**src/rtl/case2_pkg.sv**
```systemverilog
// Shared definitions for the case-2 result path: default dimensions, index widths,
// result RAM address mapping and the reader FSM states.
package case2_pkg;

    localparam int J_DEF = 14;
    localparam int I_DEF = 7;
    localparam int A_DEF = 2;

    typedef enum logic [1:0] {
        ST_IDLE  = 2'd0,
        ST_READ  = 2'd1,
        ST_DRAIN = 2'd2
    } state_e;

    // Index fields carry one spare bit so the full range count itself is representable.
    function automatic int idx_width(input int n);
        return $clog2(n) + 1;
    endfunction

    function automatic int result_addr(input int a, input int j, input int i,
                                       input int jd, input int id);
        return (a * jd + j) * id + i;
    endfunction

endpackage

```
**src/rtl/case2_skid_fifo2.sv**
```systemverilog
// Two-entry fall-through FIFO: when empty the input beat is presented combinationally (0 cycles).
// Head is held stable while out_ready is low; upstream must never push into a full FIFO without a pop.
module case2_skid_fifo2 #(
    parameter int W = 8
) (
    input  logic         clk,
    input  logic         rst,
    input  logic         in_valid,
    input  logic [W-1:0] in_data,
    output logic         out_valid,
    input  logic         out_ready,
    output logic [W-1:0] out_data,
    output logic [1:0]   count
);

    logic [W-1:0] mem [2];
    logic         rd_ptr;
    logic         wr_ptr;
    logic         empty;
    logic         push;
    logic         pop;

    assign empty     = (count == 2'd0);
    assign out_valid = !empty || in_valid;
    assign out_data  = !empty ? mem[rd_ptr] : (in_valid ? in_data : '0);

    // A beat that bypasses straight to an accepting consumer is never stored.
    assign push = in_valid && !(empty && out_ready);
    assign pop  = !empty && out_ready;

    always_ff @(posedge clk) begin
        if (rst) begin
            count  <= 2'd0;
            rd_ptr <= 1'b0;
            wr_ptr <= 1'b0;
        end else begin
            if (push) wr_ptr <= !wr_ptr;
            if (pop)  rd_ptr <= !rd_ptr;
            count <= count + {1'b0, push} - {1'b0, pop};
        end
    end

    always_ff @(posedge clk) begin
        if (push) mem[wr_ptr] <= in_data;
    end

endmodule

```
**src/rtl/case2_result_reader.sv**
```systemverilog
// Streams the result RAM out in ascending (a, j, i) order after done_in; beat 0 valid 2 cycles after done_in.
// Reads are throttled so the 2-entry FIFO can always absorb returning data under any out_ready pattern.
module case2_result_reader
    import case2_pkg::*;
#(
    parameter int  J       = J_DEF,
    parameter int  I       = I_DEF,
    parameter int  A       = A_DEF,
    parameter int  DATA_W  = 16,
    localparam int J_WIDTH = idx_width(J),
    localparam int I_WIDTH = idx_width(I),
    localparam int A_WIDTH = idx_width(A),
    localparam int N       = J * I * A,
    localparam int ADDR_W  = $clog2(N)
) (
    input  logic               clk,
    input  logic               rst,
    input  logic               done_in,
    output logic               rd_en,
    output logic [ADDR_W-1:0]  rd_addr,
    input  logic [DATA_W-1:0]  rd_data,
    output logic               out_valid,
    input  logic               out_ready,
    output logic [DATA_W-1:0]  out_data,
    output logic [A_WIDTH-1:0] out_a,
    output logic [J_WIDTH-1:0] out_j,
    output logic [I_WIDTH-1:0] out_i,
    output logic               out_last,
    output logic               busy,
    output logic               err
);

    localparam int PW = DATA_W + A_WIDTH + J_WIDTH + I_WIDTH + 1;

    state_e             state;
    logic [A_WIDTH-1:0] cnt_a, nxt_a, ret_a;
    logic [J_WIDTH-1:0] cnt_j, nxt_j, ret_j;
    logic [I_WIDTH-1:0] cnt_i, nxt_i, ret_i;
    logic               ret_vld;
    logic               ret_last;
    logic [1:0]         fifo_count;
    logic [2:0]         occ;
    logic               pop;
    logic               issue;
    logic               rd_last;
    logic [ADDR_W-1:0]  nxt_addr;
    logic [PW-1:0]      in_payload;
    logic [PW-1:0]      out_payload;

    assign pop     = out_valid && out_ready;
    assign rd_last = (rd_addr == ADDR_W'(N - 1));
    assign busy    = (state != ST_IDLE);

    // Reads still owed a FIFO slot: stored beats, the word returning now and the read on the bus.
    // A beat leaving this cycle frees one slot, so steady state sustains one read per cycle.
    assign occ   = 3'(fifo_count) + 3'(ret_vld) + 3'(rd_en);
    assign issue = (state == ST_READ) && (occ < (pop ? 3'd3 : 3'd2));

    always_comb begin
        nxt_a = cnt_a;
        nxt_j = cnt_j;
        nxt_i = cnt_i + 1'b1;
        if (cnt_i == I_WIDTH'(I - 1)) begin
            nxt_i = '0;
            nxt_j = cnt_j + 1'b1;
            if (cnt_j == J_WIDTH'(J - 1)) begin
                nxt_j = '0;
                nxt_a = cnt_a + 1'b1;
            end
        end
    end

    assign nxt_addr = ADDR_W'(result_addr(int'(nxt_a), int'(nxt_j), int'(nxt_i), J, I));

    always_ff @(posedge clk) begin
        if (rst) begin
            state    <= ST_IDLE;
            cnt_a    <= '0;
            cnt_j    <= '0;
            cnt_i    <= '0;
            rd_en    <= 1'b0;
            rd_addr  <= '0;
            ret_vld  <= 1'b0;
            ret_a    <= '0;
            ret_j    <= '0;
            ret_i    <= '0;
            ret_last <= 1'b0;
            err      <= 1'b0;
        end else begin
            ret_vld  <= rd_en;
            ret_a    <= cnt_a;
            ret_j    <= cnt_j;
            ret_i    <= cnt_i;
            ret_last <= rd_en && rd_last;
            rd_en    <= 1'b0;

            if (done_in && (state != ST_IDLE)) err <= 1'b1;

            case (state)
                ST_IDLE: begin
                    if (done_in) begin
                        state   <= ST_READ;
                        cnt_a   <= '0;
                        cnt_j   <= '0;
                        cnt_i   <= '0;
                        rd_en   <= 1'b1;
                        rd_addr <= '0;
                    end
                end
                ST_READ: begin
                    if (issue) begin
                        cnt_a   <= nxt_a;
                        cnt_j   <= nxt_j;
                        cnt_i   <= nxt_i;
                        rd_addr <= nxt_addr;
                        rd_en   <= 1'b1;
                        if (nxt_addr == ADDR_W'(N - 1)) state <= ST_DRAIN;
                    end
                end
                ST_DRAIN: begin
                    if (pop && out_last) state <= ST_IDLE;
                end
                default: state <= ST_IDLE;
            endcase
        end
    end

    assign in_payload = {rd_data, ret_a, ret_j, ret_i, ret_last};

    case2_skid_fifo2 #(
        .W(PW)
    ) u_fifo (
        .clk       (clk),
        .rst       (rst),
        .in_valid  (ret_vld),
        .in_data   (in_payload),
        .out_valid (out_valid),
        .out_ready (out_ready),
        .out_data  (out_payload),
        .count     (fifo_count)
    );

    assign {out_data, out_a, out_j, out_i, out_last} = out_payload;

endmodule

```
**config.mk**
```make
export PLATFORM = asap7
export DESIGN_NAME = case2_result_reader
export DESIGN_NICKNAME = d
export VERILOG_FILES = /design/src/rtl/case2_pkg.sv /design/src/rtl/case2_skid_fifo2.sv /design/src/rtl/case2_result_reader.sv
export SDC_FILE = /design/constraint.sdc
export NUM_CORES = 1
export LEC_CHECK = 0
export CAP_MARGIN = 20
export CORE_UTILIZATION = 45
export CORNER = TC
export CTS_CLUSTER_DIAMETER = 10
export DETAILED_ROUTE_END_ITERATION = 8
export DONT_BUFFER_PORTS = 1
export GPL_ROUTABILITY_DRIVEN = 0
export PLACE_DENSITY_LB_ADDON = 0.25
export SETUP_SLACK_MARGIN = 2.0
export SYNTH_ARGS = -nofsm -noshare
export SYNTH_HDL_FRONTEND = slang
export SYNTH_SLANG_ARGS = --single-unit
```
**constraint.sdc**
```tcl
# times in ps, capacitances in fF
create_clock -name clk -period 2450 [get_ports clk]
set_input_delay 122.5 -clock clk [delete_from_list [all_inputs] [get_ports clk]]
set_output_delay 122.5 -clock clk [all_outputs]
set_load 10 [all_outputs]
```
# --- After elaboration in Yosys (flattened, before gate mapping) ---
# Memory sizes are Yosys's and may differ from the RTL's. A register that Yosys moved wholly into a read port is not among the register bits.
# Cells that the tools add are included.
totals:
  register_bits: 40
  ram_bits: 56
  word_cells: 89
  mem_count: 1
classes:
  n_reduce_logical: 19
  order_cmp: 1
  mul: 2
  eq_ne: 10
  n_addsub: 9
  mux: 32
memory_table:
  columns: ["name", "depth", "word_bits", "read_ports", "rd_clocked_by_memory_dff", "write_ports", "line", "rtl"]
  rows:
  - ["u_fifo.mem", 2, 28, 1, 1, 1, "case2_skid_fifo2.sv:16", "logic [W-1:0] mem [2];"]
op_table:
  columns: ["op", "count"]
  rows:
  - ["two-way mux 28 bit", 2]
  - ["two-way mux 5 bit", 4]
  - ["equality test 8 bit, second input constant", 2]
  - ["two-way mux 2 bit", 8]
  - ["two-way mux 8 bit", 2]
  - ["case mux 8 bit (2 select lines)", 1]
  - ["two-way mux 4 bit", 3]
  - ["case mux 5 bit (2 select lines)", 1]
  - ["adder 8 x 4 -> 8 bit", 1]
  - ["logical AND 1 bit", 8]
  - ["multiplier 7 x 3 -> 8 bit, second input constant", 1]
  - ["case mux 4 bit (2 select lines)", 1]
  - ["adder 6 x 5 -> 7 bit", 1]
  - ["two-way mux 1 bit", 7]
  - ["inequality test 2 bit, second input constant", 3]
  - ["case mux 2 bit (3 select lines)", 1]
  - ["adder 5 x 1 -> 5 bit, second input constant", 1]
  - ["equality test 5 x 4 -> 1 bit, second input constant", 1]
  - ["multiplier 2 x 3 -> 5 bit, second input constant", 1]
  - ["adder 4 x 1 -> 4 bit, second input constant", 1]
  - ["equality test 4 x 3 -> 1 bit, second input constant", 1]
  - ["logical NOT 1 bit", 4]
  - ["logical NOT 2 bit", 2]
  - ["case mux 2 bit (2 select lines)", 1]
  - ["14 further kinds", 15]

# --- Logic depth before layout (Yosys ltp) ---
# Gate-level depths: netlist (run 1).
depth:
  word_depth: 11
  depth_mapped: 24
  depth_no_buf: 21

# --- By module ---
# Synthesis (run 1) repeated with hierarchy kept, for this count alone.
hier_totals:
  hier_cells: 698
  area_unflattened_um2: 84.972
modules_own_cells:
  columns: ["module", "n_inst", "cells_each", "seq_area_each_um2", "area_each_um2"]
  rows:
  - ["case2_skid_fifo2", 1, 367, 17.788, 44.352]
  - ["case2_result_reader", 1, 331, 10.498, 40.620]

# --- Worst setup path before layout (run 1) ---
# Ideal clock, no wire load.
synth_timing:
  kind: "register to register"
  from: "register cnt_i[0]"
  to: "register state[0]"
  path_stages_with_launch: 21
  path_slack_ps: 1606.4
  arrival_time_ps: 823.6
  setup_ps: 20.0
  required_ps: 2430.0
  n_path_buf: 2
  period_less_slack_ps: 843.6
  cell_sequence: "DFFHQNx1 BUFx6f INVx3 OR5x1 BUFx3 OR3x1 AO21x1 FAx1 INVx1 FAx1 XNOR2x2 OAI22x1 OR2x2 AO21x1 AO21x1 AND4x1 OA211x2 OR2x2 OA33x2 XNOR2x1 OA31x2"
synth_between:
  elab_chain_len: 9
  elab_cells_between_ends: 12
  classes_between: "add/sub (3); mul (2); eq/ne (3); mux (3); reduce/logical (1)"
synth_rtl:
  columns: ["element", "line", "rtl"]
  rows:
  - ["start: declaration", "case2_result_reader.sv:38", "logic [I_WIDTH-1:0] cnt_i, nxt_i, ret_i;"]
  - ["start signal: assignment", "case2_result_reader.sv:114", "cnt_i <= nxt_i;"]
  - ["equality test 4 x 3 -> 1 bit", "case2_result_reader.sv:63", "if (cnt_i == I_WIDTH'(I - 1)) begin"]
  - ["two-way mux 2 bit", "case2_result_reader.sv:63", null]
  - ["multiplier 2 x 3 -> 5 bit", "case2_pkg.sv:22", "return (a * jd + j) * id + i;"]
  - ["adder 6 x 5 -> 7 bit", "case2_pkg.sv:22", null]
  - ["multiplier 7 x 3 -> 8 bit", "case2_pkg.sv:22", null]
  - ["adder 8 x 4 -> 8 bit *", "case2_pkg.sv:22", null]
  - ["equality test 8 bit *", "case2_result_reader.sv:117", "if (nxt_addr == ADDR_W'(N - 1)) state <= ST_DRAIN;"]
  - ["inequality test 2 x 1 -> 1 bit (no source line) *", null, null]
  - ["AND reduction 4 bit (no source line) *", null, null]
  - ["end signal: assignment", "case2_result_reader.sv:117", null]
  - ["end signal: assignment", "case2_result_reader.sv:121", "if (pop && out_last) state <= ST_IDLE;"]
  - ["end signal: assignment", "case2_result_reader.sv:123", "default: state <= ST_IDLE;"]
  - ["end: declaration", "case2_result_reader.sv:35", "state_e state;"]
# Mark *: on every way between the ends. The rest lies on a longest branch, timed or not.
# A chain may end at the register's enable or synchronous reset.

# --- Worst setup path in the final report (run 1) ---
# Same ends and word-level chain as after synthesis.

==> results of run 1 <==
==> final cells by class <==
class,instances,area [um^2],share of cell area (%)
Timing Repair Buffer,1,0.0875,0.102
Clock inverter,3,0.306,0.358
Clock buffer,12,2.00,2.33
Tap cell,100,2.92,3.41
Sequential cell,97,28.3,33.1
Multi-Input combinational cell,473,48.9,57.1
Inverter,71,3.13,3.66
==> registers in the layout, summed over array words and instances, names as in the netlist, 4 cells and up, named ones only <==
name,flops
u_fifo.mem,56
rd_addr,8
cnt_j,5
ret_j,5
cnt_i,4
ret_i,4
==> per-stage QoR <==
step           area [um^2]  cells  setup WS (ps)  utilization [%]  hold WS, ps
2_1_floorplan         84.4    695           1606                -         50.8
3_3_place_gp          83.3    742           1532             45.2         52.5
3_5_place_dp          83.3    742           1511             45.2         53.5
4_1_cts               85.6    757           1511             46.4         42.7
5_1_grt               85.6    757           1485             46.4         39.4
6_report              85.6    757           1507             46.4         45.4
==> worst max-delay path by stage <==
stage / start / to / slack [ps] / cells past startpoint
3_5_place_dp: cnt_i[0]$_SDFFE_PP0P_ / state[0]$_SDFFE_PP0P_ / 1511 / 18
5_1_grt: cnt_i[0]$_SDFFE_PP0P_ / state[0]$_SDFFE_PP0P_ / 1485 / 17
4_1_cts: cnt_i[0]$_SDFFE_PP0P_ / state[0]$_SDFFE_PP0P_ / 1511 / 18
3_3_place_gp: cnt_i[0]$_SDFFE_PP0P_ / state[0]$_SDFFE_PP0P_ / 1532 / 18
2_1_floorplan: cnt_i[0]$_SDFFE_PP0P_ / state[0]$_SDFFE_PP0P_ / 1606 / 20
6_report: cnt_i[0]$_SDFFE_PP0P_ / state[0]$_SDFFE_PP0P_ / 1507 / 18
==> logic make-up after synthesis <==
family          synth area share, %
compound gates                 24.5
flops                          33.5
fa+ha+maj                      2.56
simple gates                   25.4
xor+xnor                       5.35
buf+inv                        8.63
==> power breakdown <==
part	switching (mW)	internal [mW]
Sequential	0.00568	0.0591
Clock	0.0169	0.0172
Combinational	0.0160	0.0132
==> worst max-delay path, cell delays in order (launching register included) <==
cell and delay, ps:
DFFHQNx1 97, INVx3 20, OR5x1 75, OR3x1 47, AO21x1 31, FAx1 133, INVx1 50, FAx1 131
XNOR2x2 58, AO22x1 31, OAI21x1 12, AND2x2 27, AO21x1 34, AND4x1 27, OA211x2 30, OR2x2 23
OA33x2 41, XNOR2x1 24, OA31x2 36
==> cell usage in the layout (no fill, tap or decap), types with 10 or more instances in the layout <==
cell / instances
AND2x2: 16
AND3x1: 60
AND4x1: 12
AO21x1: 96
AOI21x1: 12
DFFHQNx1: 96
INVx1: 70
NAND2x1: 54
NOR2x1: 65
OA211x2: 22
OA21x2: 23
OAI21x1: 10
OR3x1: 11
XNOR2x2: 19
==> metal layers <==
metal | vias up | GRT usage (%)
M1 | 2245 | -
M2 | 3186 | 18.3
M3 | 332 | 16.8
M4 | 60 | 1.86
M5 | 0 | 2.38
M6 | 0 | 0
M7 | - | 0
==> flow_metrics.env, run 1 <==
export IMPL_ctsHoldBuffers=0
export IMPL_ys_seq_elements=97
export IMPL_synthesis_nets=723
export IMPL_ys_types=38
export IMPL_synth_avg_cell_area_um2=0.121
export IMPL_io_buffers=0
export IMPL_tightest_slew_ps=290
export IMPL_htreeDepth=3
export IMPL_min_path_cells=1
export IMPL_ant_nets=0
export IMPL_wl_m2_um=631
export IMPL_vdd_drop_max_mv=0.362
export IMPL_critPathCaptureType="register"
export IMPL_die_h_um=15.7
export IMPL_hold_violations=0
export IMPL_critPathMaxFanout=10
export IMPL_arrival_ps=999
export IMPL_die_w_um=15.7
export IMPL_max_clock_freq_mhz=1060
export IMPL_overflow=0
export IMPL_root_buffer="BUFx4"
export IMPL_setup_viol=0
export IMPL_ios=60
export IMPL_cts_made_buffers=9
export IMPL_layout_min_cycle_time_ps=943
export IMPL_grt_pass1_vias=5358
export IMPL_route_detailed_drc=0
export IMPL_cts_sinks=97
export IMPL_leakagePower_nw=76.2
export IMPL_vias=5823
export IMPL_yosys_warnings=1
export IMPL_fin_nets=681
export IMPL_critPathKind="reg2reg"
export IMPL_slew_viol_final=0
export IMPL_status="completed"
export IMPL_dr_pass1_iters=3
export IMPL_syn_to_final_growth_pct=1.38
export IMPL_r2r_start="cnt_i[0]$_SDFFE_PP0P_"
export IMPL_holdPathEnd="ret_i[2]$_SDFF_PP0_"
export IMPL_synth_most_common_cell="DFFHQNx1"
export IMPL_hold_class="in2reg"
export IMPL_drt_initial_drc_count=168
export IMPL_wl_m4_um=133
export IMPL_power_mw=0.128
export IMPL_top_layer="M5"
export IMPL_synth_common_cells="DFFHQNx1 (97), AO21x1 (96), INVx1 (70)"
export IMPL_skew_ps=4.38
export IMPL_wl_per_cell_um=2.17
export IMPL_grt_pass1_wl_um=2630
export IMPL_routed_wl_m3_um=821
export IMPL_dp_hpwl_um=1130
export IMPL_yosysTopAreaCell="DFFHQNx1"
export IMPL_maxCapViolCount=0
export IMPL_drive_gt1_share_pct=18.1
export IMPL_initial_core_util_pct=45.8
export IMPL_r2r_cells=18
export IMPL_r2r_end="state[0]$_SDFFE_PP0P_"
export IMPL_core_um2=184
export IMPL_grt_use_total_pct=8.13
export IMPL_path_clk_slew_ps=30
export IMPL_insertedDiodeCount=0
export IMPL_viasPerCell=7.69
export IMPL_yosys_top_cells_area="DFFHQNx1 (34%), AO21x1 (9.9%), NOR2x1 (6.7%)"
export IMPL_cp_start_kind="register"
export IMPL_die_area_um2=246
export IMPL_synth_flop_cell="DFFHQNx1"
export IMPL_fin_setup_tns_ps=0
export IMPL_tritoncts="done"
export IMPL_cts_setup_buffers=0
export IMPL_worstHoldStart="rst"
export IMPL_wirelength_um=1640
export IMPL_grt_max_degree=57
export IMPL_insertion_delay_ps=67
export IMPL_netlist_area_um2=84.4
export IMPL_netlist_instances=695
export IMPL_synthArstFlopShare_pct=0
export IMPL_post_cts_resized=0
export IMPL_placement_rows=50
export IMPL_rsz0062_at_grt="no"
export IMPL_yosysTopAreaCellShare_pct=33.5
export IMPL_yosysSeqAreaShare_pct=33.5
export IMPL_period_share_pct=38.5
export IMPL_fillers=951
export IMPL_critical_path_required_ps=2506
export IMPL_relSlewSlack_pct=9.48
export IMPL_power_density_nw_per_um2=1500
export IMPL_cts_path_max_buffers=2
export IMPL_reg2reg_slack_ps=1507
(Power assumes the default switching activity.)
==> run 2, diff against run 1 <==
Settings changed: ABC_AREA from default to 1.
Clock period 2450 ps to 990 ps, I/O delays scaled along.
==> run 2 against run 1 <==
Routed wire length shrank 16%. Sequential power grew to 2.5 times the previous value. Global-route usage is 0.67 points lower. Fmax grew 27%. Sequential share of layout area grew 0.80 points. Via count is 12% lower. Core utilization is 2.3 points higher. Clock skew is 1.1 ps higher. Highest routed layer is now M6.
==> flow_metrics.env, run 2 <==
export IMPL_stdcell_count=738
export IMPL_dr_pass1_iters=4
export IMPL_tritoncts="done"
export IMPL_yosys_warnings=1
export IMPL_gr_usage_m3_pct=14.4
export IMPL_critPathCaptureType="register"
export IMPL_vdd_drop_max_mv=1.05
export IMPL_largest_reg_flops=56
export IMPL_power_density_nw_per_um2=3610
export IMPL_cts_setup_buffers=0
export IMPL_relSlewSlack_pct=35.4
export IMPL_wl_per_cell_um=1.86
export IMPL_cts_made_buffers=9
export IMPL_synth_avg_cell_area_um2=0.126
export IMPL_synthesis_nets=656
export IMPL_placed_cells=697
export IMPL_routed_wl_m3_um=645
export IMPL_setup_ws_ps=245
export IMPL_maxCapViolCount=0
export IMPL_drt_initial_drc_count=108
export IMPL_yosys_top_cells_area="DFFHQNx1 (36%), NAND2x1 (15%), OA21x2 (7.7%)"
export IMPL_grt_use_total_pct=7.46
export IMPL_final_common_cell="NAND2x1"
export IMPL_dp_hpwl_um=960
export IMPL_critical_path_required_ps=1043
export IMPL_initial_core_util_pct=46.2
export IMPL_cp_start_kind="register"
export IMPL_ant_nets=0
export IMPL_leakagePower_nw=73.5
export IMPL_insertedDiodeCount=0
export IMPL_yosysSeqAreaShare_pct=35.7
export IMPL_io_buffers=0
export IMPL_slowest_delay_ps=93
export IMPL_ys_types=33
export IMPL_pre_cts_ws_ps=247
export IMPL_synth_most_common_cell="NAND2x1"
export IMPL_die_w_um=15.3
export IMPL_wl_m2_um=560
export IMPL_yosysTopAreaCellShare_pct=35.7
export IMPL_critPathKind="reg2reg"
export IMPL_max_clock_freq_mhz=1340
export IMPL_fin_setup_tns_ps=0
export IMPL_root_buffer="BUFx4"
export IMPL_crit_slowest_cell="DFFHQNx1"
export IMPL_grt_max_degree=58
export IMPL_netlist_area_um2=79.2
export IMPL_drive_gt1_share_pct=25.9
export IMPL_overflow=0
export IMPL_status="completed"
export IMPL_hold_violations=0
export IMPL_netlist_instances=628
export IMPL_htreeDepth=3
export IMPL_cts_sinks=97
export IMPL_vias=5123
export IMPL_layout_min_cycle_time_ps=745
export IMPL_worst_path_buf_inv=4
export IMPL_setup_viol=0
export IMPL_critical_path_top_delay_family="adder cells"
export IMPL_layout_common_cells="NAND2x1 (132), DFFHQNx1 (97), INVx1 (81), OA21x2 (60), AO32x1 (47)"
export IMPL_insertion_delay_ps=66
export IMPL_arrival_ps=798
export IMPL_m4_usage_pct=2.49
export IMPL_yosysTopAreaCell="DFFHQNx1"
export IMPL_period_share_pct=75.3
export IMPL_wirelength_um=1370
export IMPL_syn_to_final_growth_pct=5.47
export IMPL_slew_viol_final=0
export IMPL_largest_registers="u_fifo.mem: 56 flops, rd_addr: 8 flops"
export IMPL_die_h_um=15.3
export IMPL_fin_nets=665
export IMPL_placement_rows=48
export IMPL_cpMostUsedCell="FAx1"
export IMPL_core_um2=171
export IMPL_critPathMaxFanout=7
export IMPL_ios=60
export IMPL_gr_usage_m2_pct=17.3
export IMPL_die_area_um2=233
export IMPL_grt_pass1_wl_um=2270
export IMPL_grt_pass1_vias=4832
export IMPL_tightest_slew_ps=207
export IMPL_synth_common_cells="NAND2x1 (132), DFFHQNx1 (97), INVx1 (81)"
export IMPL_route_detailed_drc=0
export IMPL_cts_path_max_buffers=2
export IMPL_skew_ps=5.46
export IMPL_largest_register="u_fifo.mem"
export IMPL_synth_flop_cell="DFFHQNx1"
export IMPL_rsz0062_at_grt="no"
export IMPL_viasPerCell=6.94
export IMPL_crit_chain="INVx4 -> NAND2x2 -> NOR2x2 -> AO21x1 -> NAND2x2 -> NOR2x2 -> NOR2x2 -> INVx1 -> FAx1 -> INVx1 -> XOR2x2 -> FAx1 -> FAx1 -> INVx1 -> FAx1 -> XOR2x2 -> OR5x1 -> NOR2x1 -> OAI21x1 -> NOR2x1 -> NAND3x1 -> AOI21x1"
export IMPL_hold_class="in2reg"
export IMPL_synthArstFlopShare_pct=0
export IMPL_top_usage_layer="M2"
export IMPL_wl_m4_um=119
export IMPL_path_clk_slew_ps=29
export IMPL_ys_seq_elements=97
-- run 2: what timing repair did --
item	CTS	global route
resized for setup	0	0
hold buffers	18	7
hold endpoints to repair	49	12
-- run 2: through the flow --
step | util [%] | hold slack (ps) | total power, mW | cell area (um^2)
6_report | 48.7 | 4.71 | 0.302 | 83.5
5_1_grt | 48.7 | 0.00780 | 0.311 | 83.5
4_1_cts | 48.4 | 1.91 | 0.303 | 83.0
3_5_place_dp | 46.5 | 46.1 | 0.230 | 79.7
3_3_place_gp | 46.5 | 46.0 | 0.228 | 79.7
2_1_floorplan | - | 60.3 | 0.227 | 79.2
-- run 2: worst paths after layout --
kind	start	to	slack (ps)	cells past startpoint
setup / recovery	cnt_j[0]$_SDFFE_PP0P_	state[1]$_SDFFE_PP0P_	245	22
hold / removal	out_ready	register	5	3
setup reg to reg	cnt_j[0]$_SDFFE_PP0P_	state[1]$_SDFFE_PP0P_	245	22
hold reg to reg	cnt_j[3]$_SDFFE_PP0P_	ret_j[3]$_SDFF_PP0_	63	1
-- run 2: where the power goes --
| part | internal [mW] | total [mW] | switching [mW] |
|---|---|---|---|
| logic | 0.0333 | 0.0646 | 0.0312 |
| registers | 0.147 | 0.162 | 0.0159 |
| clock network | 0.0364 | 0.0748 | 0.0385 |
-- run 2: routing by layer --
metal  share of wire (%)  vias up
M4                   8.7       40
M1                     -     2056
M6                 0.073        0
M2                    41     2813
M7                     0        -
M5                   3.1        2
M3                    47      212
-- run 2: area by class of cell --
cell class	instances	area, um^2
clock buffers	14	1.87
clock inverters	2	0.175
fillers	848	87.9
inverters	83	3.75
multi-input cells	416	44.4
flip-flops and latches	97	28.3
well taps	96	2.80
repair buffers	30	2.26
-- run 2: worst reg2reg max path, stage by stage, from the launching register on --
cell and delay [ps]:
DFFHQNx1 93, INVx4 23, NAND2x2 25, NOR2x2 28
AO21x1 32, NAND2x2 20, NOR2x2 20, NOR2x2 17
INVx1 14, FAx1 24, INVx1 21, XOR2x2 43
FAx1 66, FAx1 87, INVx1 32, FAx1 31
XOR2x2 35, OR5x1 49, NOR2x1 17, OAI21x1 16
NOR2x1 16, NAND3x1 11, AOI21x1 12
-- run 2: logic make-up (layout without fill, tap and decap cells) --
family | Yosys count | after routing | share of synthesized area (%)
AO/OA/AOI/OAI | 155 | 155 | 21.6
XOR/XNOR | 25 | 25 | 5.10
adder cells (fa/ha/maj) | 8 | 8 | 2.06
buffers and inverters | 115 | 129 | 8.23
flip-flops | 97 | 97 | 35.7
AND/OR/NAND/NOR | 228 | 228 | 27.3
